`src/rtl/imm_encoder_if.sv`:
```
// Request/response bundle for the immediate encoder: a template+immediate request
// channel and an encoded-instruction output channel, both valid/ready.
interface imm_encoder_if #(
  parameter int DATA_WIDTH = 32
);
  logic                  req_valid;
  logic                  req_ready;
  logic [2:0]            req_fmt;
  logic [DATA_WIDTH-1:0] req_base;
  logic [DATA_WIDTH-1:0] req_imm;
  logic                  out_valid;
  logic                  out_ready;
  logic [DATA_WIDTH-1:0] out_inst;
  logic                  out_err;

  modport slave (
    input  req_valid, req_fmt, req_base, req_imm, out_ready,
    output req_ready, out_valid, out_inst, out_err
  );

  modport master (
    output req_valid, req_fmt, req_base, req_imm, out_ready,
    input  req_ready, out_valid, out_inst, out_err
  );
endinterface

```
`src/rtl/imm_encoder.sv`:
```
// RV32I immediate encoder: scatters an immediate into a template instruction word
// and expands LI into ADDI, LUI, or a LUI/ADDI pair behind one registered stage.
module imm_encoder #(
  parameter int DATA_WIDTH = 32,
  parameter bit LI_ENABLE  = 1'b1
) (
  input  logic         clk,
  input  logic         rst,
  imm_encoder_if.slave bus
);

  generate
    if (DATA_WIDTH != 32) begin : g_width_check
      $error("imm_encoder supports DATA_WIDTH=32 only");
    end
  endgenerate

  localparam logic [2:0] FMT_I     = 3'd0;
  localparam logic [2:0] FMT_SHIFT = 3'd1;
  localparam logic [2:0] FMT_S     = 3'd2;
  localparam logic [2:0] FMT_B     = 3'd3;
  localparam logic [2:0] FMT_J     = 3'd4;
  localparam logic [2:0] FMT_LI    = 3'd5;

  localparam logic [6:0] OPC_LUI   = 7'b0110111;
  localparam logic [6:0] OPC_OPIMM = 7'b0010011;

  typedef enum logic [1:0] {
    EMPTY = 2'd0,
    ONE   = 2'd1,
    FIRST = 2'd2
  } state_t;

  state_t      state_reg, state_next;
  logic [31:0] out_inst_reg, out_inst_next;
  logic        out_err_reg, out_err_next;
  logic [31:0] pending_reg, pending_next;

  logic [31:0] imm;
  logic [31:0] base;
  logic [4:0]  rd;
  logic        fits12, fits13, fits21, fits_shamt;
  logic [19:0] li_upper;
  logic [31:0] enc_word0, enc_word1;
  logic        enc_two, enc_err;
  logic        req_ready_int;
  logic        accept;

  assign imm  = bus.req_imm;
  assign base = bus.req_base;
  assign rd   = base[11:7];

  // A value fits signed N when every bit from N-1 upward equals the sign.
  assign fits12     = (&imm[31:11]) | ~(|imm[31:11]);
  assign fits13     = (&imm[31:12]) | ~(|imm[31:12]);
  assign fits21     = (&imm[31:20]) | ~(|imm[31:20]);
  assign fits_shamt = ~(|imm[31:5]);

  // Rounding the upper part by imm[11] compensates for ADDI sign-extending its low 12 bits.
  assign li_upper = imm[31:12] + {19'd0, imm[11]};

  always_comb begin
    enc_word0 = base;
    enc_word1 = '0;
    enc_two   = 1'b0;
    enc_err   = 1'b0;
    case (bus.req_fmt)
      FMT_I: begin
        if (fits12) enc_word0 = {imm[11:0], base[19:0]};
        else        enc_err   = 1'b1;
      end
      FMT_SHIFT: begin
        if (fits_shamt) enc_word0 = {base[31:25], imm[4:0], base[19:0]};
        else            enc_err   = 1'b1;
      end
      FMT_S: begin
        if (fits12) enc_word0 = {imm[11:5], base[24:12], imm[4:0], base[6:0]};
        else        enc_err   = 1'b1;
      end
      FMT_B: begin
        if (fits13 && !imm[0])
          enc_word0 = {imm[12], imm[10:5], base[24:12], imm[4:1], imm[11], base[6:0]};
        else
          enc_err = 1'b1;
      end
      FMT_J: begin
        if (fits21 && !imm[0])
          enc_word0 = {imm[20], imm[10:1], imm[11], imm[19:12], base[11:0]};
        else
          enc_err = 1'b1;
      end
      FMT_LI: begin
        if (!LI_ENABLE) begin
          enc_err = 1'b1;
        end else if (fits12) begin
          enc_word0 = {imm[11:0], 5'd0, 3'b000, rd, OPC_OPIMM};
        end else begin
          enc_word0 = {li_upper, rd, OPC_LUI};
          if (|imm[11:0]) begin
            enc_two   = 1'b1;
            enc_word1 = {imm[11:0], rd, 3'b000, rd, OPC_OPIMM};
          end
        end
      end
      default: enc_err = 1'b1;
    endcase
    // Rejected requests pass the template through untouched.
    if (enc_err) begin
      enc_word0 = base;
      enc_word1 = '0;
      enc_two   = 1'b0;
    end
  end

  always_comb begin
    req_ready_int = 1'b0;
    if (!rst) begin
      case (state_reg)
        EMPTY:   req_ready_int = 1'b1;
        ONE:     req_ready_int = bus.out_ready;
        default: req_ready_int = 1'b0;
      endcase
    end
  end

  assign accept = bus.req_valid & req_ready_int;

  always_comb begin
    state_next    = state_reg;
    out_inst_next = out_inst_reg;
    out_err_next  = out_err_reg;
    pending_next  = pending_reg;
    case (state_reg)
      EMPTY, ONE: begin
        if (accept) begin
          out_inst_next = enc_word0;
          out_err_next  = enc_err;
          pending_next  = enc_word1;
          state_next    = enc_two ? FIRST : ONE;
        end else if (state_reg == ONE && bus.out_ready) begin
          state_next = EMPTY;
        end
      end
      FIRST: begin
        if (bus.out_ready) begin
          out_inst_next = pending_reg;
          out_err_next  = 1'b0;
          pending_next  = '0;
          state_next    = ONE;
        end
      end
      default: state_next = EMPTY;
    endcase
  end

  always_ff @(posedge clk or posedge rst) begin
    if (rst) begin
      state_reg    <= EMPTY;
      out_inst_reg <= '0;
      out_err_reg  <= 1'b0;
      pending_reg  <= '0;
    end else begin
      state_reg    <= state_next;
      out_inst_reg <= out_inst_next;
      out_err_reg  <= out_err_next;
      pending_reg  <= pending_next;
    end
  end

  assign bus.req_ready = req_ready_int;
  assign bus.out_valid = (state_reg != EMPTY);
  assign bus.out_inst  = out_inst_reg;
  assign bus.out_err   = out_err_reg;

endmodule
```
`src/flat_wrapper.sv`:
```
// flat-port wrapper written by rule: the top's interface ports become plain ports
module imm_encoder_flat 
#(
  parameter int DATA_WIDTH = 32,
  parameter bit LI_ENABLE  = 1'b1
)
  (clk, rst, bus_req_valid, bus_req_fmt, bus_req_base, bus_req_imm, bus_out_ready, bus_req_ready, bus_out_valid, bus_out_inst, bus_out_err);
  imm_encoder_if #(.DATA_WIDTH(DATA_WIDTH)) bus_i ();
  input  logic clk;
  input  logic rst;
  input wire logic [$bits(bus_i.req_valid)-1:0] bus_req_valid;
  input wire logic [$bits(bus_i.req_fmt)-1:0] bus_req_fmt;
  input wire logic [$bits(bus_i.req_base)-1:0] bus_req_base;
  input wire logic [$bits(bus_i.req_imm)-1:0] bus_req_imm;
  input wire logic [$bits(bus_i.out_ready)-1:0] bus_out_ready;
  output wire logic [$bits(bus_i.req_ready)-1:0] bus_req_ready;
  output wire logic [$bits(bus_i.out_valid)-1:0] bus_out_valid;
  output wire logic [$bits(bus_i.out_inst)-1:0] bus_out_inst;
  output wire logic [$bits(bus_i.out_err)-1:0] bus_out_err;
  assign bus_i.req_valid = bus_req_valid;
  assign bus_i.req_fmt = bus_req_fmt;
  assign bus_i.req_base = bus_req_base;
  assign bus_i.req_imm = bus_req_imm;
  assign bus_i.out_ready = bus_out_ready;
  assign bus_req_ready = bus_i.req_ready;
  assign bus_out_valid = bus_i.out_valid;
  assign bus_out_inst = bus_i.out_inst;
  assign bus_out_err = bus_i.out_err;
  imm_encoder #(.DATA_WIDTH(DATA_WIDTH), .LI_ENABLE(LI_ENABLE)) u_core (.clk(clk), .rst(rst), .bus(bus_i));
endmodule
```
`config.mk`:
```
export PLATFORM = asap7
export DESIGN_NAME = imm_encoder_flat
export DESIGN_NICKNAME = d
export VERILOG_FILES = /design/src/rtl/imm_encoder_if.sv /design/src/rtl/imm_encoder.sv /design/src/flat_wrapper.sv
export SDC_FILE = /design/constraint.sdc
export NUM_CORES = 1
export LEC_CHECK = 0
export BUFFER_PORTS_ARGS = -buffer_cell BUFx2_ASAP7_75t_R
export CAP_MARGIN = 20
export CORE_MARGIN = 0.5
export CORE_UTILIZATION = 46
export CORNER = BC
export CTS_BUF_LIST = BUFx2_ASAP7_75t_R
export DETAILED_ROUTE_END_ITERATION = 12
export GPL_TIMING_DRIVEN = 0
export PLACE_DENSITY = 0.71
export SKIP_CTS_REPAIR_TIMING = 1
export SLEW_MARGIN = 40
export SYNTH_ARGS = -nofsm -noshare
export SYNTH_HDL_FRONTEND = slang
export SYNTH_SLANG_ARGS = --single-unit
export TNS_END_PERCENT = 5
```
`constraint.sdc`:
```
# times in ps, capacitances in fF
create_clock -name clk -period 410 [get_ports clk]
set_input_delay 41 -clock clk [delete_from_list [all_inputs] [get_ports clk]]
set_output_delay 41 -clock clk [all_outputs]
set_load 3 [all_outputs]
```
==> results of run 1 <==
-- placed cells by master (no fill, tap or decap), types with 6 or more instances in the layout --
cell type	Yosys	layout
OAI21x1	7	7
AO21x1	58	58
XNOR2x2	6	6
DFFASRHQNx1	53	53
AO32x1	27	27
AND2x2	11	11
OR3x1	14	14
AND3x1	21	21
AO221x1	15	15
AND4x1	14	14
OA211x2	6	6
NAND2x1	24	24
OR4x1	9	9
OA21x2	18	18
OAI22x1	9	9
INVx1	74	73
TIEHIx1	1	53
BUFx2	21	131
-- power by group --
group          leakage [nW]  total, mW  internal, mW  switching, mW
clock                 0.348     0.0858        0.0259         0.0599
combinational          28.3      0.211        0.0961          0.115
sequential             5.87      0.202         0.186         0.0159
total                  34.5      0.499         0.308          0.190
-- kinds of logic after synthesis --
kind of cell / after synthesis / share of synthesized area [%]
and+or+nand+nor: 121 / 21.2
other: 1 / 0.0782
DFF: 53 / 35.9
AOI/OAI and AO/OA: 152 / 30.5
buffers and inverters: 98 / 9.10
xor gates and xnor gates: 11 / 3.15
-- through the flow --
| stage | setup TNS (ps) | power, mW |
|---|---|---|
| finish | 0 | 0.499 |
| global route | 0 | 0.514 |
| CTS | 0 | 0.499 |
| detailed placement | 0 | 0.417 |
| global placement | -7.43 | 0.413 |
| floorplan | 0 | 0.348 |
-- per-layer routing --
metal	part of all wire, %	wire (um)	global-route usage, %
M7	0	0	0
M6	0	0	0
M5	2.6	37	2.53
M4	12	171	2.91
M3	50	727	24.8
M2	35	509	27.9
-- area by class of cell --
class / instances / area, sq um
fill: 667 / 49.2
multi-input combinational: 284 / 30.7
sequential: 53 / 20.1
timing repair buffer: 104 / 8.02
inverter: 74 / 3.25
tap: 80 / 2.33
tie: 53 / 2.32
buffer: 24 / 1.85
clock buffer: 8 / 0.583
-- final timing paths --
kind	depth (start not counted)	slack, ps	start	endpoint
setup reg to reg	7	165	u_core.state_reg[1]	u_core.bus.out_inst[27]
hold reg to reg	1	38	u_core.bus.out_inst[17]	u_core.bus.out_inst[17]
max in group asynchronous	5	333	rst	u_core.bus.out_inst[9]
min in group asynchronous	3	11	rst	u_core.pending_reg[25]
hold / removal	2	5	bus_req_base[7]	u_core.pending_reg[15]
setup / recovery	11	158	rst	u_core.bus.out_inst[27]
==> flow_metrics.tcl, run 1 <==
set metrics [dict create \
    initial_core_util_pct 47.3 \
    gp_congestion 0.571 \
    cp_slowest_cell "NAND2x1" \
    totalWireLength_um 1450 \
    hpwl_um 1170 \
    grt_overflow 0 \
    syn_area_sq_um 55.9 \
    drv_slew 0 \
    clockBufferDepth 2 \
    grt_pass1_wl_um 2230 \
    htreeDepth 2 \
    postSynth.asyncResetShare_pct 100 \
    largest_reg_flops 32 \
    vias 5025 \
    path_cells "BUFx2 -> BUFx2 -> INVx2 -> BUFx12f -> OA211x2 -> BUFx2 -> NAND2x1 -> AND2x2 -> BUFx2 -> AO32x1 -> AO21x1" \
    hold_ws_ps 5.03 \
    cpPeakStageDelay_ps 29 \
    synthCells 436 \
    fp.dieArea_sq_um 145 \
    yosysWarnings 1 \
    fmax_mhz 3960 \
    startpoint_type "primary input" \
    cp_common_cell "BUFx2" \
    holdCritPathClass "in2reg" \
    area_delta_synth_final_pct 23.6 \
    cts_inserted_buffers 5 \
    path_clk_slew_ps 36 \
    cp.required_ps 439 \
    status "finished clean" \
    fin_crit_sh_pct 61.5 \
    arrival_ps 282 \
    vias_per_cell 7.39 \
    drt-initial-drc-count 144 \
    nets 670 \
    synth_common_cells "INVx1, AO21x1, DFFASRHQNx1, AO32x1, NAND2x1" \
    drive_gt1_share_pct 33.2 \
    grt_max_degree 27 \
    cap_viol_max_count 0 \
    slew_headroom_pct 80.9 \
    setup_viol 0 \
    stdcell_area_sq_um 69.2 \
    ant_nets 0 \
    path_class "in2reg" \
    pre_cts_ws_ps 129 \
    synth_area_per_cell_sq_um 0.128 \
    hold_violations 0 \
    postPlaceCellArea_sq_um 68.5 \
    cts_tree "done" \
    drt-wirelength-per-cell_um 2.13 \
    ys_seq_area_share_pct 35.9 \
    root_buffer "BUFx2" \
    die_height_um 12.0 \
    irDropWorstVdd_mv 4.59 \
    tightest_slew_ps 61.0 \
    insertedDiodeCount 0 \
    critPathCaptureType "flip-flop" \
    route.detailed.drc 0 \
    layout_min_cycle_time_ps 252 \
    p_per_area_nw_per_um2 7210 \
    worst_clock_skew_ps 3.83 \
    final_core_util_pct 58.4 \
    worst_slack_ps 158 \
    yosysTopAreaCell "DFFASRHQNx1" \
    critPathBufInv 6 \
    synth_area_leaders "DFFASRHQNx1, AO21x1, INVx1" \
    critical_path.max_fanout 20 \
    die_x_um 12.0 \
    synth_seq_cells 53 \
    grt_pass1_vias 4542 \
    pin_count 106 \
    p_leak_nw 34.5 \
    dr.pass1.iters 4 \
    fin_cells 680 \
    critPathTopFamily "buffers and inverters" \
    clkLatencyLatePin_ps 44 \
    synth_cell_type_count 37 \
    row_count 40 \
    grt_usage_pct 11.9 \
    core-area_sq_um 118 \
    dp_cells 671 \
    cts_sinks 53 \
    rsz0062_at_grt "no" \
    synthFlopType "DFFASRHQNx1" \
    synth_top_area_share_pct 35.9 \
    io_buffers 101 \
    yosysMostFrequentCell "INVx1" \
]
Note: power is estimated with default switching activity, not from simulation.
==> inputs of run 2 (changes only) <==
Clock period 410 ps to 240 ps, I/O delays scaled along.
==> run 2 against run 1 <==
Compared with the run above:
- sequential share of layout area decreased by 0.70 points
- highest routed layer unchanged
- sequential power grew 70%
- clock power rose by 71%
- total power up 73%
- wire length is 1.5% higher
- combinational power rose by 76%
- via count grew 2.8%
- design area is 2.5% higher
- utilization increased by 1.4 points
- clock skew up 0.44 ps
==> flow_metrics.tcl, run 2 (synthesized netlist as in run 1, its figures left out) <==
set metrics [dict create \
    status "finished clean" \
    final_common_cell "BUFx2" \
    slew_headroom_pct 63.1 \
    tightest_slew_ps 118 \
    layout_min_cycle_time_ps 234 \
    largest_reg_flops 32 \
    cp_slowest_cell "DFFASRHQNx1" \
    rsz0062_at_grt "no" \
    path_clk_slew_ps 35 \
    path_class "reg2reg" \
    path_cells "OA211x2 -> BUFx2 -> NAND2x2 -> AND2x2 -> BUFx2 -> AO32x1 -> AO21x1" \
    initial_core_util_pct 47.3 \
    grt_max_degree 55 \
    hold_violations 0 \
    dr.pass1.iters 4 \
    worst_clock_skew_ps 4.27 \
    drt-initial-drc-count 138 \
    critPathCaptureType "flip-flop" \
    intPower_mw 0.526 \
    min_path_cells 3 \
    arrival_ps 269 \
    cts_sinks 53 \
    holdCritPathClass "in2reg" \
    hpwl_um 1150 \
    row_count 40 \
    die_height_um 12.0 \
    cts_inserted_buffers 5 \
    pin_count 106 \
    critical_path.max_fanout 10 \
    grt_pass1_wl_um 2230 \
    cp_common_cell "BUFx2" \
    p_leak_nw 35.5 \
    clkLatencyLatePin_ps 44 \
    startpoint_type "flip-flop" \
    cp.required_ps 275 \
    p_sw_share_pct 38.9 \
    power_frac_comb_pct 43.0 \
    critPathBufInv 2 \
    nets 698 \
    area_delta_synth_final_pct 26.7 \
    reg2regPathDepth 7 \
    ant_nets 0 \
    setup_viol 0 \
    irDropWorstVdd_mv 6.06 \
    fin_crit_sh_pct 97.4 \
    stdcell_area_sq_um 70.9 \
    hold_ws_ps 1.66 \
    critPathTopFamily "compound AO/OA/AOI/OAI gates" \
    cap_viol_max_count 0 \
    fmax_mhz 4280 \
    drv_slew 0 \
    vias 5166 \
    fp.dieArea_sq_um 145 \
    gp_congestion 0.568 \
    cts_tree "done" \
    p_per_area_nw_per_um2 12200 \
    insertedDiodeCount 0 \
    io_buffers 101 \
    vias_per_cell 7.30 \
    grt_usage_pct 11.9 \
    die_x_um 12.0 \
    cpPeakStageDelay_ps 56 \
    clockBufferDepth 2 \
    route.detailed.drc 0 \
    htreeDepth 2 \
    grt_overflow 0 \
    totalWireLength_um 1470 \
    postPlaceCellArea_sq_um 68.0 \
    drt-wirelength-per-cell_um 2.07 \
    layout_common_cells "BUFx2, INVx1, AO21x1" \
    pwr-share-seq_pct 39.9 \
    clkPwrFrac_pct 17.1 \
    root_buffer "BUFx2" \
    switching_power_mw 0.335 \
    cp.depth 7 \
    grt_pass1_vias 4572 \
    core-area_sq_um 118 \
    drive_gt1_share_pct 36.3 \
]
-- run 2: cell types whose count changed in the layout (fill, tap and decap cells not counted), sizes merged --
cell  delta
BUF     +26
INV      +2
-- run 2: layout make-up --
type	count	area, sq um
repair buffers	132	9.65
fillers	659	47.5
flip-flops and latches	53	20.1
well taps	80	2.33
clock buffers	6	0.437
inverters	74	3.28
tie cells	53	2.32
plain buffers	24	1.85
multi-input cells	284	30.8
clock inverters	2	0.131
-- run 2: power groups by stage --
stage          sequential, mW  combinational [mW]  clock [mW]
6_report                0.344               0.371       0.147
4_1_cts                 0.345               0.356       0.147
3_5_place_dp            0.353               0.355           0
3_3_place_gp            0.353               0.352           0
5_1_grt                 0.346               0.386       0.155
2_1_floorplan           0.350               0.244           0
-- run 2: worst register-to-register path, delay by kind of cell (launching register included) --
kind | cells | stage delay [ps]
AO/OA/AOI/OAI | 3 | 73
buffers and inverters | 2 | 49
flip-flops | 1 | 56
AND/OR/NAND/NOR | 2 | 47
-- run 2: per-stage QoR --
| stage | util (%) | std cells | power [mW] | setup TNS, ps | setup WS, ps |
|---|---|---|---|---|---|
| floorplan | - | 488 | 0.594 | 0 | 7.44 |
| detailed placement | 57.4 | 669 | 0.708 | -700 | -40.9 |
| CTS | 57.9 | 677 | 0.847 | -3.70 | -3.70 |
| finish | 59.9 | 708 | 0.862 | 0 | 6.17 |
| global placement | 57.4 | 669 | 0.705 | -589 | -37.7 |
| global route | 59.9 | 708 | 0.887 | 0 | 0.825 |
-- run 2: worst paths after layout --
path                                          from                       to  slack [ps]
setup / recovery               u_core.state_reg[1]  u_core.bus.out_inst[27]           6
hold / removal                    bus_req_base[10]   u_core.pending_reg[18]           2
setup reg to reg               u_core.state_reg[1]  u_core.bus.out_inst[27]           6
hold reg to reg            u_core.bus.out_inst[17]  u_core.bus.out_inst[17]          38
max in group asynchronous                      rst   u_core.pending_reg[29]         157
min in group asynchronous                      rst   u_core.pending_reg[16]           6
-- run 2: routing by layer --
metal / wire length [um] / track usage [%] / vias up
M1: - / - / 1916
M2: 496 / 27.6 / 2744
M3: 751 / 24.8 / 449
M4: 185 / 2.83 / 57
M5: 32 / 2.55 / 0
M6: 0 / 0 / 0
M7: 0 / 0 / -
==> inputs of run 3 (changes only) <==
Settings changed: CORE_MARGIN 0.5 to unset.
==> run 3 against run 2 <==
Compared with the run above:
- clock power shrank 5%
- sequential power barely moved
- register-to-register slack is essentially flat
- worst setup slack about the same
- hold slack better by 0.70 ps
- wire length rose by 4.8%
- first-iteration DRC count down 11%
- flip-flop and latch count stayed put
- fmax about the same
- clock skew rose by 0.60 ps
- critical path type unchanged
- critical endpoint unchanged
==> flow_metrics.tcl, run 3 (synthesized netlist as in run 1, its figures left out) <==
set metrics [dict create \
    cts_inserted_buffers 5 \
    largest_reg_flops 32 \
    worst_clock_skew_ps 4.87 \
    route.detailed.drc 0 \
    r2r-end "u_core.bus.out_inst[27]" \
    layout_common_cells "BUFx2, INVx1, AO21x1" \
    cpPeakStageDelay_ps 56 \
    status "finished clean" \
    die_x_um 13.0 \
    finalPower_mw 0.859 \
    cp_slowest_cell "DFFASRHQNx1" \
    wl_m3_um 769 \
    vias 5165 \
    pin_count 106 \
    stdcell_area_sq_um 71.2 \
    hold_ws_ps 2.36 \
    root_buffer "BUFx2" \
    fin_crit_sh_pct 97.4 \
    critPathBufInv 2 \
    grt_max_degree 55 \
    holdCritPathClass "in2reg" \
    initial_core_util_pct 47.3 \
    hold_violations 0 \
    p_leak_nw 35.6 \
    io_buffers 101 \
    highest_layer "M5" \
    m2_length_um 509 \
    tightest_slew_ps 110 \
    reg2reg_from "u_core.state_reg[1]" \
    p_per_area_nw_per_um2 12100 \
    cap_viol_max_count 0 \
    clkLatencyLatePin_ps 45 \
    totalWireLength_um 1540 \
    grt_usage_pct 10.9 \
    drive_gt1_share_pct 36.7 \
    grt_pass1_vias 4622 \
    startpoint_type "flip-flop" \
    cp.required_ps 275 \
    htreeDepth 2 \
    vias_per_cell 7.25 \
    path_clk_slew_ps 35 \
    final_common_cell "BUFx2" \
    dr.pass1.iters 6 \
    layout_min_cycle_time_ps 234 \
    whs_endpoint "u_core.bus.out_inst[21]" \
    cts_sinks 53 \
    grt_overflow 0 \
    nets 702 \
    irDropWorstVdd_mv 5.72 \
    path_class "reg2reg" \
    row_count 40 \
    grt_pass1_wl_um 2340 \
    path_cells "OA211x2 -> BUFx2 -> NAND2x2 -> AND2x2 -> BUFx2 -> AO32x1 -> AO21x1" \
    cp_common_cell "BUFx2" \
    min_path_cells 4 \
    insertedDiodeCount 0 \
    hpwl_um 1220 \
    drv_slew 0 \
    arrival_ps 269 \
    area_delta_synth_final_pct 27.2 \
    slew_headroom_pct 65.7 \
    postPlaceCellArea_sq_um 68.0 \
    core-area_sq_um 118 \
    m4_length_um 199 \
    critical_path.max_fanout 10 \
    clockBufferDepth 2 \
    rsz0062_at_grt "no" \
    setup_viol 0 \
    drt-initial-drc-count 123 \
    critPathCaptureType "flip-flop" \
    fin_setup_tns_ps 0 \
    gp_congestion 0.592 \
    drt-wirelength-per-cell_um 2.16 \
    r2r_slack_ps 6 \
    critPathTopFamily "compound AO/OA/AOI/OAI gates" \
    reg2regPathDepth 7 \
    cts_tree "done" \
    die_height_um 13.0 \
    min_from "bus_req_base[21]" \
    ant_nets 0 \
    fillerInstances 669 \
    fp.dieArea_sq_um 170 \
    fmax_mhz 4280 \
]
==> run 3: worst max-delay path by stage <==
| stage | startpoint | to | slack [ps] | cells past startpoint |
|---|---|---|---|---|
| 6_report | u_core.state_reg[1] | u_core.bus.out_inst[27] | 6 | 7 |
| 5_1_grt | u_core.state_reg[1] | u_core.bus.out_inst[27] | 2 | 7 |
| 4_1_cts | u_core.state_reg[0] | u_core.bus.out_inst[22] | -3 | 7 |
| 3_5_place_dp | rst | u_core.bus.out_inst[27] | -39 | 9 |
| 3_3_place_gp | rst | u_core.bus.out_inst[27] | -37 | 9 |
| 2_1_floorplan | rst | u_core.bus.out_inst[27] | 7 | 8 |
==> run 3: area by class of cell <==
type	count	area, sq um	share of cell area, %
tie cells	53	2.32	3.26
well taps	80	2.33	3.28
repair buffers	136	9.96	14.0
clock inverters	3	0.175	0.246
multi-input cells	284	30.8	43.3
flip-flops and latches	53	20.1	28.2
plain buffers	24	1.85	2.60
clock buffers	5	0.365	0.512
inverters	74	3.28	4.61
==> run 3: metrics by stage <==
stage | util, % | instances | worst slack [ps]
2_1_floorplan | - | 488 | 7.44
3_3_place_gp | 57.4 | 669 | -37.0
3_5_place_dp | 57.4 | 669 | -39.1
4_1_cts | 57.9 | 677 | -3.09
5_1_grt | 60.1 | 712 | 1.64
6_report | 60.1 | 712 | 6.18
==> run 3: worst register-to-register path, stage by stage (launching register included) <==
cell and delay, ps:
DFFASRHQNx1 56, OA211x2 34, BUFx2 21, NAND2x2 20, AND2x2 29, BUFx2 29, AO32x1 25, AO21x1 12
==> run 3: power breakdown <==
| group | leakage [nW] | switching [mW] | internal (mW) |
|---|---|---|---|
| combinational | 29.5 | 0.201 | 0.172 |
| sequential | 5.87 | 0.0268 | 0.318 |
| clock | 0.315 | 0.107 | 0.0331 |
==> run 3: metal layers <==
metal  GRT usage [%]  up-vias
M7                 0        -
M6                 0        0
M5              3.24        0
M4              2.85       67
M3              22.5      424
M2              24.9     2750
M1                 -     1924
